File: src/rtl/dzcpu_uop_sequencer.sv
// ---------------------------------------------------------------------------
// dzcpu_uop_sequencer
//
// Microcode sequencer for the dzcpu core. It fetches an opcode, maps it to a
// microflow start index through an external lookup table, then walks the
// microcode ROM one word per cycle until an end-of-flow (EOF) code retires
// the instruction. A "jump to CB flow" operation re-indexes through the CB
// table for prefixed opcodes.
//
// Optional feature (macro DZCPU_SEQ_IRQ_EN): when defined, an EOF that sees
// iIrqReq & iIme enters an IRQ state that acknowledges the interrupt and
// starts the interrupt-entry microflow at IRQ_FLOW_IDX. When undefined, the
// IRQ state does not exist and oIrqAck is tied low.
//
// Ports
//   iClock        clock, all state on rising edge
//   iReset        synchronous active-low reset
//   iMemData      memory byte (opcode in FETCH, CB sub-opcode during a flow)
//   iFetchValid   iMemData holds a valid opcode (FETCH only)
//   iStall        freezes the sequencer, suppresses all pulse outputs
//   iFlagZ        Z flag for conditional EOF codes
//   iIrqReq/iIme  pending interrupt / interrupt master enable
//   oLutMop       byte presented to main and CB lookup tables
//   iFlowIdx      main table result (flow start index)
//   iCbFlowIdx    CB table result
//   oUopAddr      microcode ROM address (uPC)
//   iUop          ROM word: [12:9] flow code, [8:4] operation, [3:0] operand
//   oUopValid     current ROM word is being executed this cycle
//   oPcInc        increment architectural PC
//   oFlagsUpdate  commit flags
//   oInstrDone    instruction retires this cycle
//   oFetchReq     sequencer is waiting for an opcode
//   oIrqAck       interrupt acknowledge pulse
//   oUopOverrun   sticky: a flow ran off the end of the ROM
// ---------------------------------------------------------------------------
module dzcpu_uop_sequencer #(
    parameter logic [7:0] IRQ_FLOW_IDX = 8'd211,
    parameter logic [4:0] JCB_OPCODE   = 5'h1F
) (
    input  logic        iClock,
    input  logic        iReset,
    input  logic [7:0]  iMemData,
    input  logic        iFetchValid,
    input  logic        iStall,
    input  logic        iFlagZ,
    input  logic        iIrqReq,
    input  logic        iIme,
    output logic [7:0]  oLutMop,
    input  logic [7:0]  iFlowIdx,
    input  logic [7:0]  iCbFlowIdx,
    output logic [7:0]  oUopAddr,
    input  logic [12:0] iUop,
    output logic        oUopValid,
    output logic        oPcInc,
    output logic        oFlagsUpdate,
    output logic        oInstrDone,
    output logic        oFetchReq,
    output logic        oIrqAck,
    output logic        oUopOverrun
);

`ifdef DZCPU_SEQ_IRQ_EN
    typedef enum logic [1:0] {S_FETCH = 2'd0, S_EXEC = 2'd1, S_IRQ = 2'd2} state_e;
`else
    typedef enum logic [1:0] {S_FETCH = 2'd0, S_EXEC = 2'd1} state_e;
`endif

    state_e     state_q, state_d;
    logic [7:0] upc_q, upc_d;
    logic       overrun_q, overrun_d;

    logic [3:0] flow_code;
    logic [4:0] uop_op;
    logic       in_exec, flow_eof, overrun_hit, eof, is_jcb, irq_take;

    assign flow_code = iUop[12:9];
    assign uop_op    = iUop[8:4];
    assign in_exec   = (state_q == S_EXEC);

    always_comb begin
        flow_eof = 1'b0;
        case (flow_code)
            4'd2, 4'd3, 4'd4, 4'd5: flow_eof = 1'b1;
            4'd6:                   flow_eof = iFlagZ;
            4'd7:                   flow_eof = ~iFlagZ;
            default:                flow_eof = 1'b0;  // 0,1,8 and 9-15 continue
        endcase
    end

    // Running off the last ROM word must retire rather than wrap to 0.
    assign overrun_hit = (upc_q == 8'hFF) && !flow_eof;
    assign eof         = flow_eof | overrun_hit;
    assign is_jcb      = (uop_op == JCB_OPCODE) && !eof;

`ifdef DZCPU_SEQ_IRQ_EN
    assign irq_take = iIrqReq & iIme;
    assign oIrqAck  = (state_q == S_IRQ) && !iStall;
    logic unused_ok;
    assign unused_ok = ^iUop[3:0];
`else
    assign irq_take = 1'b0;
    assign oIrqAck  = 1'b0;
    logic unused_ok;
    assign unused_ok = ^{iUop[3:0], iIrqReq, iIme, IRQ_FLOW_IDX};
`endif

    assign oUopValid    = in_exec && !iStall;
    assign oPcInc       = oUopValid && (flow_code inside {4'd1, 4'd3, 4'd5, 4'd6, 4'd7});
    assign oFlagsUpdate = oUopValid && (flow_code inside {4'd4, 4'd5, 4'd8});
    assign oInstrDone   = oUopValid && eof;
    assign oFetchReq    = (state_q == S_FETCH);
    assign oUopAddr     = upc_q;
    assign oUopOverrun  = overrun_q;
    // The tables only need the memory byte when an index is being looked up.
    assign oLutMop      = (oFetchReq || (in_exec && is_jcb)) ? iMemData : 8'h00;

    always_comb begin
        state_d   = state_q;
        upc_d     = upc_q;
        overrun_d = overrun_q;
        if (!iStall) begin
            case (state_q)
                S_FETCH: begin
                    if (iFetchValid) begin
                        upc_d   = iFlowIdx;
                        state_d = S_EXEC;
                    end
                end
                S_EXEC: begin
                    if (eof) begin
`ifdef DZCPU_SEQ_IRQ_EN
                        state_d = irq_take ? S_IRQ : S_FETCH;
`else
                        state_d = irq_take ? S_EXEC : S_FETCH;
`endif
                        if (overrun_hit) overrun_d = 1'b1;
                    end else if (is_jcb) begin
                        upc_d = iCbFlowIdx;
                    end else begin
                        upc_d = upc_q + 8'd1;
                    end
                end
`ifdef DZCPU_SEQ_IRQ_EN
                S_IRQ: begin
                    upc_d   = IRQ_FLOW_IDX;
                    state_d = S_EXEC;
                end
`endif
                default: state_d = S_FETCH;
            endcase
        end
    end

    always_ff @(posedge iClock) begin
        if (!iReset) begin
            state_q   <= S_FETCH;
            upc_q     <= 8'h00;
            overrun_q <= 1'b0;
        end else begin
            state_q   <= state_d;
            upc_q     <= upc_d;
            overrun_q <= overrun_d;
        end
    end

endmodule

File: config.mk
export PLATFORM = asap7
export DESIGN_NAME = dzcpu_uop_sequencer
export DESIGN_NICKNAME = d
export VERILOG_FILES = /design/src/rtl/dzcpu_uop_sequencer.sv
export SDC_FILE = /design/constraint.sdc
export NUM_CORES = 1
export LEC_CHECK = 0
export ABC_AREA = 0
export BUFFER_PORTS_ARGS = -buffer_cell BUFx4_ASAP7_75t_R
export CORE_MARGIN = 1.5
export CORE_UTILIZATION = 47
export CORNER = BC
export DETAILED_ROUTE_END_ITERATION = 10
export GPL_TIMING_DRIVEN = 0
export PLACE_DENSITY_LB_ADDON = 0.05
export SLEW_MARGIN = 30
export SYNTH_ARGS = -nofsm -noshare
export SYNTH_HDL_FRONTEND = slang
export SYNTH_SLANG_ARGS = --single-unit
File: constraint.sdc
# times in ps, capacitances in fF
create_clock -name iClock -period 350 [get_ports iClock]
set_input_delay 52.5 -clock iClock [delete_from_list [all_inputs] [get_ports iClock]]
set_output_delay 52.5 -clock iClock [all_outputs]
set_load 2 [all_outputs]
# Word level (Yosys, flattened, before mapping)
# Index checks and enable logic that the tools add are counted.
[totals] wordCells=49 out_inout_bits=23 reg_bits=11 in_bits=44
[classes] n_mux=9 n_eq_ne=14 add_sub_neg=1 bitwise=3 reduce_logical=19
[ops] cell="8-bit two-way mux" n=4
[ops] cell="4-bit by 3-bit == test with 1-bit output (second input constant)" n=4
[ops] cell="8-bit one-hot mux with 2 select lines" n=1
[ops] cell="8-bit by 1-bit adder with 8-bit output (second input constant)" n=1
[ops] cell="4-bit by 2-bit == test with 1-bit output (second input constant)" n=2
[ops] cell="8-bit == test (second input constant)" n=1
[ops] cell="4-bit AND reduction" n=2
[ops] cell="1-bit logical AND" n=7
[ops] cell="5-bit == test (second input constant)" n=1
[ops] cell="5-bit nonzero test" n=1
[ops] cell="4-bit by 1-bit == test with 1-bit output (second input constant)" n=1
[ops] cell="4-bit == test (second input constant)" n=1
[ops] cell="2-bit two-way mux" n=2
[ops] cell="2-bit != test (second input constant)" n=2
[ops] cell="2-bit one-hot mux with 2 select lines" n=1
[ops] cell="4-bit OR reduction" n=1
[ops] cell="1-bit zero test" n=3
[ops] cell="1-bit one-hot mux with 3 select lines" n=1
[ops] cell="3-bit AND reduction" n=1
[ops] cell="3-bit nonzero test" n=1
[ops] cell="2-bit by 1-bit == test with 1-bit output (second input constant)" n=1
[ops] cell="2-bit zero test" n=1
[ops] cell="2-bit by 1-bit != test with 1-bit output (second input constant)" n=1
[ops] cell="1-bit NOT" n=2
[ops] cell="3 further kinds" n=3

# Depth between registers and ports, before layout
# Gate-level depths: netlist of the first run.
[depth] ltp_word=11 mapped_depth=6

# Least setup slack after synthesis of the first run
# Ideal clock, no wire load.
[synth_timing] path_type="reg2out" startpoint="register upc_q[0] (netlist: oUopAddr[0])" endpoint="output port oLutMop[0]" slack_ps=137.6 path_buffers=1 path_stages_with_launch=6 t_required_ps=297.5 t_arrival_ps=159.9 path_cell_list="DFFHQNx1 -> OR4x1 -> BUFx6f -> OA21x2 -> AND2x2 -> OA21x2"
[synth_via] elab_chain_len=8
[synth_lines] item="start: declaration" line_no="69" source="logic [7:0] upc_q, upc_d;"
[synth_lines] item="start signal: assignment" line_no="161" source="upc_q <= upc_d;"
[synth_lines] item="8-bit == test" line_no="91" source="assign overrun_hit = (upc_q == 8'hFF) && !flow_eof;"
[synth_lines] item="1-bit logical AND" line_no="91"
[synth_lines] item="1-bit OR" line_no="92" source="assign eof = flow_eof | overrun_hit;"
[synth_lines] item="1-bit zero test" line_no="93" source="assign is_jcb = (uop_op == JCB_OPCODE) && !eof;"
[synth_lines] item="1-bit logical AND" line_no="93"
[synth_lines] item="1-bit logical AND" line_no="115" source="assign oLutMop = (oFetchReq || (in_exec && is_jcb)) ? iMemData : 8'h00;"
[synth_lines] item="1-bit logical OR" line_no="115"
[synth_lines] item="8-bit two-way mux" line_no="115"
[synth_lines] item="end: declaration" line_no="48" source="output logic [7:0] oLutMop,"
# No other way between the ends.

# Worst setup path after layout of the first run
[layout_timing] startpoint="register upc_q[0] (netlist: oUopAddr[0])" endpoint="output port oLutMop[5]"
# Same word-level chain as after synthesis.

==> metrics.txt, run 1 <==
status finished clean; Clock Sinks 10; sequential cell area fraction in the yosys report 21.95%; root buffer cell BUFx2; slew margin rel. 84.04%; crit path DAT 222 ps; ANT nets after route 0; largest net degree at the start of global routing 11; Post-route DRC 0; number of diodes 0; Hold Path Class flop to flop; Buffers on Ports 59; total power 150.0 uW; critical path type flop to output pin; synth unique cells 28; gate count after technology mapping 117; router iterations before antenna repair 3; post-CTS setup buffers 0; Die W 8.316 um; critical path endpoint category output pin; via/cell ratio 6.702; CTS H-tree lvls 1; worst-skew pair later-pin latency 30 ps; final period utilization 78.29%; P_leak 13.72 nW; io pins 67; hold slack final 46.51 ps; post-synthesis instance area 13.28 um2; PwrDens 7230 nW/um2; Fin. Hold Viols 0; Tmin final 274.0 ps; Core Area 27.15 um2; Fillers 144; first-pass GRT wire length 640 um; post_cts resized 0; Worst-Margin Slew 51.08 ps; Vias 1461; Synth Warn # 1; Cell Rows 19; Setup crit start kind flop; Max-Cap Viols 0; final RePlAce weighted congestion 0.5027; nets 225; gr ovfl total 0; CTS tree done; TritonCTS buffer count 3; DR WL/cell 1.890 um; max-slew violations 0; DP HPWL 343.4 um; RSZ-0062 raised after global routing no; #FFs+latches synth 10; syn_nets 161; Fmax achieved 3.649 GHz; Global Route Usage Sum 7.196%; hold_buf cts 0; final WL 412 um; die height 8.316 um; VDD IR max 3.575 mV; die area 69.16 um2; number of global-route vias before repair 1395; P&R area growth vs syn 56.21%; Setup-failing EPs final 0; clock slew at reported path FFs 16 ps; Starting Density 48.92%; drt initial violations 40; final setup TNS 0 ps; Clock Path Buffers 2; final core occ 76.42%; mean post-synth cell area 0.1135 um2; Critical Path Fanout Max 10; clock skew 1.564 ps; Critical Path RT 298 ps; layout cell share with drive strength beyond 1 59.44%
-- cell families after synthesis --
kind of cell	count (synthesis)	share of synthesized area, %
buffers and inverters	22	9.330
xor gates and xnor gates	4	4.830
AOI/OAI and AO/OA	43	38.42
DFF	10	21.95
and+or+nand+nor	37	25.14
other	1	0.3293
-- per-stage QoR --
step                      cell area, um2  cells  worst slack (ps)
final                              20.75    218             75.98
after CTS                          20.75    218             75.90
after floorplan                    13.28    117             137.6
after detailed placement           20.41    214             101.7
after global routing               20.75    218             70.08
after global placement             20.41    214             102.7
-- worst max-delay path, stage by stage (launching register included) --
cell	delay (ps)
DFFHQNx1	52
OR4x1	33
BUFx6f	17
OA21x2	23
AND2x2	25
OA21x2	21
BUFx4	19
-- registers in the layout (all words and copies together), names as in the netlist --
register and cells:
oUopOverrun 1, oUopAddr 8, state_q 1
-- where the power goes --
group | leakage [nW] | internal, mW | switching [mW]
Clock | 0.217 | 0.0184 | 0.0171
Sequential | 1.63 | 0.0472 | 0.00353
Combinational | 11.9 | 0.0392 | 0.0245
-- area by class of cell --
class | instances | area, um2 | area share, %
buffer | 7 | 0.5832 | 2.811
tap | 38 | 1.108 | 5.341
timing repair buffer | 59 | 6.022 | 29.02
clock buffer | 4 | 0.3353 | 1.616
multi-input combinational | 84 | 9.083 | 43.78
tie | 1 | 0.04374 | 0.2108
inverter | 15 | 0.6561 | 3.162
sequential | 10 | 2.916 | 14.05
-- synthesized netlist by cell type --
| cell | n | share of area, % |
|---|---|---|
| BUFx6f | 1 | 1.1 |
| BUFx2 | 6 | 3.3 |
| AO21x2 | 1 | 0.77 |
| TIELOx1 | 1 | 0.33 |
| XNOR2x2 | 3 | 3.6 |
| OR2x2 | 1 | 0.66 |
| OR4x2 | 1 | 0.88 |
| AND2x2 | 4 | 2.6 |
| AND5x1 | 1 | 0.88 |
| DFFHQNx1 | 10 | 22 |
| OR4x1 | 2 | 1.5 |
| OA211x2 | 6 | 5.3 |
| AND3x1 | 10 | 6.6 |
| NAND2x1 | 5 | 3.3 |
| NOR2x1 | 3 | 2.0 |
| AOI21x1 | 1 | 0.88 |
| OAI21x1 | 2 | 1.8 |
| AOI211x1 | 1 | 1.3 |
| OR3x1 | 9 | 5.9 |
| AO221x1 | 6 | 6.6 |
| XOR2x2 | 1 | 1.2 |
| AND4x1 | 1 | 0.77 |
| INVx1 | 15 | 4.9 |
| OA21x2 | 15 | 12 |
| AO21x1 | 5 | 3.3 |
| AO211x2 | 1 | 1.8 |
| AO32x1 | 1 | 0.88 |
| AO33x2 | 4 | 4.4 |
-- layout by cell type, fill, tap and decap left out, types with 2 or more instances in the layout --
master / synthesis / routed
BUFx4: 0 / 59
INVx1: 15 / 15
OA21x2: 15 / 15
AND3x1: 10 / 10
DFFHQNx1: 10 / 10
BUFx2: 6 / 9
OR3x1: 9 / 9
OA211x2: 6 / 6
AO221x1: 6 / 6
NAND2x1: 5 / 5
AO21x1: 5 / 5
AND2x2: 4 / 4
AO33x2: 4 / 4
NOR2x1: 3 / 3
XNOR2x2: 3 / 3
OR4x1: 2 / 2
OAI21x1: 2 / 2
-- routing by layer --
metal / wire [um] / track usage, %
M2: 122 / 13.34
M3: 196 / 14.61
M4: 45 / 2.583
M5: 46 / 4.640
M6: 0 / 0
M7: 0 / 0
-- path summary, 6_finish.rpt --
kind | startpoint | end | slack [ps] | cells after the start
setup / recovery | oUopAddr[0]$_SDFFE_PN0P_ | oLutMop[5] | 76 | 6
hold reg to reg | oUopOverrun$_SDFFE_PN0P_ | oUopOverrun$_SDFFE_PN0P_ | 47 | 2
setup reg to reg | oUopAddr[0]$_SDFFE_PN0P_ | oUopAddr[4]$_SDFFE_PN0P_ | 144 | 6
hold / removal | oUopOverrun$_SDFFE_PN0P_ | oUopOverrun$_SDFFE_PN0P_ | 47 | 2
Note: power is estimated with default switching activity, not from simulation.
==> run 2: changes to the inputs <==
--- a/config.mk
+++ b/config.mk
@@ -5,7 +5,7 @@
 export SDC_FILE = /design/constraint.sdc
 export NUM_CORES = 1
 export LEC_CHECK = 0
-export ABC_AREA = 0
+export ABC_AREA = 1
 export BUFFER_PORTS_ARGS = -buffer_cell BUFx4_ASAP7_75t_R
 export CORE_MARGIN = 1.5
 export CORE_UTILIZATION = 47
==> constraint.sdc (replaced) <==
# times in ps, capacitances in fF
create_clock -name iClock -period 270 [get_ports iClock]
set_input_delay 40.5 -clock iClock [delete_from_list [all_inputs] [get_ports iClock]]
set_output_delay 40.5 -clock iClock [all_outputs]
set_load 2 [all_outputs]
==> metrics.txt, run 2 <==
layout cell share with drive strength beyond 1 50.70% (-8.7 points); final worst setup slack 9.826 ps (-66.15 ps); slew margin rel. 78.15% (-5.9 points); most frequent cells after synthesis 19 x NOR2x1, 19 x OAI21x1, 18 x INVx1; clock slew at reported path FFs 14 ps (-2 ps); Largest register FFs 8 (unchanged); synth unique cells 24 (-14%); Fin. Hold Viols 0 (unchanged); hold slack final 30.04 ps (-16.47 ps); CTS H-tree lvls 1 (unchanged); M2 Use GR 11.77% (-1.6 points); number of global-route vias before repair 1479 (+6.0%); worst-skew pair later-pin latency 29 ps (about the same); die height 8.883 um (+6.8%); total power 197.8 uW (+32%); Clock Sinks 10 (unchanged); Global Route Usage Sum 6.618% (-0.58 points); Fmax achieved 3.844 GHz; PwrDens 8149 nW/um2 (+13%); Setup-failing EPs final 0 (unchanged); Tmin final 260.2 ps; P_leak 15.70 nW (+14%); status finished clean; clock skew 1.572 ps (+0.008260 ps); #FFs+latches synth 10 (unchanged); mean post-synth cell area 0.1122 um2 (-1.2%); dominant cell type by area after synthesis DFFHQNx1; grt M3 use 13.80% (-0.81 points); GR Layer Usage M4 3.616% (+1.0 points); combinational share of power 49.9% (+7.4 points); gr ovfl total 0 (unchanged); CTS tree done; dpl ws 11.78 ps (-89.93 ps); DP HPWL 354.4 um (+3.2%); final WL 409 um (-0.73%); Setup crit start kind flop; share of the synthesized area in the top cell type 17.92% (-4.0 points); VDD IR max 6.101 mV (+71%); Max-Cap Viols 0 (unchanged); sequential cell area fraction in the yosys report 17.92% (-4.0 points); TritonCTS buffer count 3 (unchanged); placed inst area 23.42 um2 (+15%); nets 259 (+15%); critical path endpoint category output pin; ANT nets after route 0 (unchanged); Synth Flop Type DFFHQNx1; syn_nets 189 (+17%); Synth Warn # 1 (unchanged); io pins 67 (unchanged); crit path DAT 220 ps (-2 ps); number of diodes 0 (unchanged); Vias 1444 (-1.2%); Int Power 128.5 uW (+23%); Critical Path RT 230 ps (-68 ps); RSZ-0062 raised after global routing no; Most Used Layer, Global Route M3; router iterations before antenna repair 2 (-1); Sw Share 35.04% (+4.9 points); commonest non-fill, non-tap cell in the layout BUFx4; top post-synthesis cells by area DFFHQNx1 18%, OAI21x1 14%, NOR2x1 10%; Core Area 33.07 um2 (+22%); final period utilization 96.36%; final std cells w/o fill 255 (+17%); Buffers on Ports 58 (-1.7%); Critical Path Fanout Max 10 (unchanged); Hold Path Class input pin to flop; most frequent cells in the layout 58 x BUFx4, 19 x NOR2x1, 19 x OAI21x1, 18 x INVx1, 13 x AOI21x1; Starting Density 49.21% (+0.28 points); placed cell count 245 (+14%); post-synthesis instance area 16.27 um2 (+23%); final RePlAce weighted congestion 0.4984 (-0.86%); Design Area, Final 24.28 um2 (+17%); largest net degree at the start of global routing 11 (unchanged); Post-route DRC 0 (unchanged); hold_buf cts 0 (unchanged); NetSw 69.31 uW (+54%); DR WL/cell 1.604 um (-15%); max-slew violations 0 (unchanged); Worst-Margin Slew 69.92 ps (+18.83 ps); Cell Rows 21 (+2); Clock Path Buffers 2 (unchanged); final setup TNS 0 ps (unchanged); async set-reset flop share out of synthesis 0% (unchanged); register-to-register setup slack 50 ps (-94 ps); via/cell ratio 5.663 (-16%); gate count after technology mapping 145 (+24%); Clk pwr share 16.9% (-6.7 points); drt initial violations 8 (-80%); root buffer cell BUFx2; Die W 8.883 um (+6.8%); die area 78.91 um2 (+14%); Sequential Power Share 33.3% (-0.5 points); first-pass GRT wire length 668 um (+4.4%); P&R area growth vs syn 49.20%; critical path type flop to output pin; final core occ 73.41% (-3.0 points)
[run 2: power groups by stage]
stage	Sequential, mW	Combinational [mW]	Clock (mW)
finish	0.0658	0.0986	0.0334
global route	0.0660	0.103	0.0354
CTS	0.0663	0.0969	0.0332
detailed placement	0.0677	0.0966	0
global placement	0.0676	0.0956	0
floorplan	0.0675	0.0581	0
[run 2: cells by family after synthesis]
group | after synthesis | share of synthesized area [%]
compound gates | 44 | 30.47
xor+xnor | 6 | 5.914
buf+inv | 29 | 9.767
flops | 10 | 17.92
other cells | 1 | 0.2688
simple gates | 55 | 35.66
[run 2: critical path, cell delays in order (launching register included)]
cell and delay, ps:
DFFHQNx1 46, NOR2x1 13, NAND2x1 16, NOR2x2 15, NAND2x2 16, NAND2x1 13
NOR2x2 11, BUFx3 20, OA21x2 19, BUFx4 18
[run 2: worst paths after layout]
path / start / endpoint / cells past startpoint
min: iReset / oUopAddr[3]$_SDFFE_PN0P_ / 3
min reg2reg: oUopOverrun$_SDFFE_PN0P_ / oUopOverrun$_SDFFE_PN0P_ / 2
max reg2reg: oUopAddr[1]$_SDFFE_PN0P_ / oUopAddr[4]$_SDFFE_PN0P_ / 10
max: oUopAddr[5]$_SDFFE_PN0P_ / oLutMop[4] / 9
[run 2: repair_timing]
action                                  4_1_cts  5_1_grt
resized for setup                             2        0
endpoints found under the setup margin        8        8
pin swaps                                     1        1
setup buffers                                 1        6
[run 2: cell type report]
| class | instances | area (um2) |
|---|---|---|
| Tap cell | 42 | 1.225 |
| Multi-Input combinational cell | 105 | 11.72 |
| Fill cell | 202 | 8.792 |
| Clock buffer | 3 | 0.2187 |
| Tie cell | 1 | 0.04374 |
| Inverter | 23 | 1.137 |
| Timing Repair Buffer | 65 | 6.532 |
| Sequential cell | 10 | 2.945 |
| Buffer | 6 | 0.4520 |
[run 2: metal layers]
metal / wire length (um) / vias to the layer above
M7: 0 / -
M2: 130 / 707
M6: 0 / 0
M1: - / 605
M4: 30 / 46
M3: 211 / 86
M5: 37 / 0
==> run 3: changes to the inputs <==
--- a/config.mk
+++ b/config.mk
@@ -7,8 +7,10 @@
 export LEC_CHECK = 0
 export ABC_AREA = 1
 export BUFFER_PORTS_ARGS = -buffer_cell BUFx4_ASAP7_75t_R
+export CELL_PAD_IN_SITES_DETAIL_PLACEMENT = 0
+export CELL_PAD_IN_SITES_GLOBAL_PLACEMENT = 1
 export CORE_MARGIN = 1.5
-export CORE_UTILIZATION = 47
+export CORE_UTILIZATION = 34
 export CORNER = BC
 export DETAILED_ROUTE_END_ITERATION = 10
 export GPL_TIMING_DRIVEN = 0
==> metrics.txt, run 3 (synthesis gave the netlist of run 2 again) <==
number of diodes 0 (unchanged); io pins 67 (unchanged); CTS tree done; crit-path leading delay family simple AND/OR/NAND/NOR gates; layout cell share with drive strength beyond 1 50.48% (-0.23 points); final RePlAce weighted congestion 0.5062 (+1.6%); crit path buf inv count 2 (unchanged); WL M2 147 um (+13%); clock skew 1.227 ps (-0.3450 ps); max-slew violations 0 (unchanged); r2r worst-path depth 9 (-1); ANT nets after route 0 (unchanged); status finished clean; most frequent cells in the layout 58 x BUFx4, 19 x NOR2x1, 19 x OAI21x1, 18 x INVx1, 13 x AOI21x1; router iterations before antenna repair 2 (unchanged); worst-skew pair later-pin latency 29 ps (about the same); largest net degree at the start of global routing 11 (unchanged); commonest non-fill, non-tap cell in the layout BUFx4; register-to-register setup slack 56 ps (+6 ps); Setup crit start kind flop; die height 9.917 um (+12%); Buffers on Ports 58 (unchanged); clock slew at reported path FFs 14 ps (about the same); Critical Path Fanout Max 10 (unchanged); Max stage delay on crit path 52 ps (+6 ps); first-pass GRT wire length 684 um (+2.4%); die area 98.35 um2 (+25%); Fmax achieved 3.825 GHz (-0.48%); Clock Path Buffers 2 (unchanged); RSZ-0062 raised after global routing no; P_leak 15.31 nW (-2.5%); P&R area growth vs syn 49.38%; Starting Density 35.15% (-14 points); critical path cell sequence NOR2x2 > NAND2x2 > NOR2x2 > NAND2x2 > NAND2x2 > NOR2x2 > BUFx3 > OA21x2 > BUFx4; DP HPWL 362.4 um (+2.3%); Worst Hold End oUopAddr[3]$_SDFFE_PN0P_; Reg2Reg Launch Point oUopAddr[1]$_SDFFE_PN0P_; root buffer cell BUFx2; Tmin final 261.4 ps (+1.248 ps); nets 256 (-1.2%); Worst path slowest cell DFFHQNx2; final period utilization 96.82% (+0.46 points); Post-route DRC 0 (unchanged); hold_sp iReset; reg-to-reg critical path endpoint oUopAddr[7]$_SDFFE_PN0P_; number of global-route vias before repair 1469 (-0.68%); final setup TNS 0 ps (unchanged); Global Route Usage Sum 5.356% (-1.3 points); DR WL/cell 1.585 um (-1.2%); Setup-failing EPs final 0 (unchanged); Hold Path Class input pin to flop; final std cells w/o fill 260 (+2.0%); CTS H-tree lvls 1 (unchanged); Core Area 46.29 um2 (+40%); crit path DAT 221 ps (about the same); routed wl M3 186 um (-12%); Fin. Hold Viols 0 (unchanged); slew margin rel. 78.41% (+0.26 points); drt initial violations 13 (+5); PwrDens 8172 nW/um2 (+0.28%); critical path endpoint category output pin; TritonCTS buffer count 3 (unchanged); Hold Path Stages 3 (unchanged); Clock Sinks 10 (unchanged); gr ovfl total 0 (unchanged); Die W 9.917 um (+12%); Cell Rows 25 (+19%); VDD IR max 1.555 mV (-75%); M4 wire length 33 um (+10%); Worst-Margin Slew 69.08 ps (-0.8396 ps); Vias 1402 (-2.9%); Max-Cap Viols 0 (unchanged); final WL 412 um (+0.73%); Critical Path RT 230 ps (about the same); placed cell count 253 (+3.3%); critical path type flop to output pin; via/cell ratio 5.392 (-4.8%); Largest register FFs 8 (unchanged)
run 3: cell types whose count changed in the layout (fill, tap and decap cells not counted), sizes merged:
| cell | previous run | this run |
|---|---|---|
| BUF | 74 | 71 |
run 3: layout make-up:
| cell class | count | area, um2 |
|---|---|---|
| plain buffers | 6 | 0.4520 |
| clock buffers | 3 | 0.2187 |
| fillers | 301 | 21.99 |
| inverters | 23 | 1.137 |
| multi-input cells | 105 | 11.78 |
| flip-flops and latches | 10 | 2.945 |
| well taps | 50 | 1.458 |
| tie cells | 1 | 0.04374 |
| repair buffers | 62 | 6.269 |
run 3: worst max-delay path by stage:
stage / from / to / slack (ps) / depth (start not counted)
floorplan: oUopAddr[0]$_SDFFE_PN0P_ / oLutMop[0] / 46 / 8
global placement: iUop[12] / oLutMop[6] / 11 / 9
detailed placement: iUop[12] / oLutMop[0] / 10 / 9
CTS: oUopAddr[0]$_SDFFE_PN0P_ / oLutMop[0] / 2 / 9
global route: oUopAddr[0]$_SDFFE_PN0P_ / oLutMop[1] / 0.7 / 9
finish: oUopAddr[1]$_SDFFE_PN0P_ / oLutMop[0] / 9 / 9
run 3: where the power goes:
part           total (mW)  switching (mW)  leakage, nW  internal [mW]
sequential         0.0659         0.00470         1.71         0.0612
combinational      0.0984          0.0461         13.5         0.0523
clock              0.0343          0.0193        0.130         0.0150
run 3: worst reg2reg max path: cells and delay by family (launching register included):
| kind | cells | stage delay (ps) |
|---|---|---|
| buffers and inverters | 1 | 18 |
| AO/OA/AOI/OAI | 2 | 44 |
| flip-flops | 1 | 52 |
| AND/OR/NAND/NOR | 6 | 90 |
run 3: metal layers:
metal  share of wire [%]  up-vias  GRT usage [%]
M1                     -      599              -
M2                    36      683          10.54
M3                    45       78          9.855
M4                   8.0       42          2.671
M5                    11        0          3.319
M6                     0        0              0
M7                     0        -              0
run 3: through the flow:
step	instance area [um2]	utilization, %	power, mW	hold slack [ps]	setup WS (ps)
3_5_place_dp	23.65	51.09	0.1646	46.08	9.829
2_1_floorplan	16.27	-	0.1256	45.37	45.93
4_1_cts	23.98	51.81	0.1985	29.00	2.350
3_3_place_gp	23.65	51.09	0.1639	45.90	11.33
5_1_grt	24.30	52.50	0.2057	30.10	0.6587
6_report	24.30	52.50	0.1986	29.71	8.578
run 3: repair_timing:
item                       in CTS  in global routing
pin swaps                       1                  0
hold buffers                    0                  0
setup endpoints to repair       8                  8
setup buffers                   1                  3
gates resized for setup         2                  1
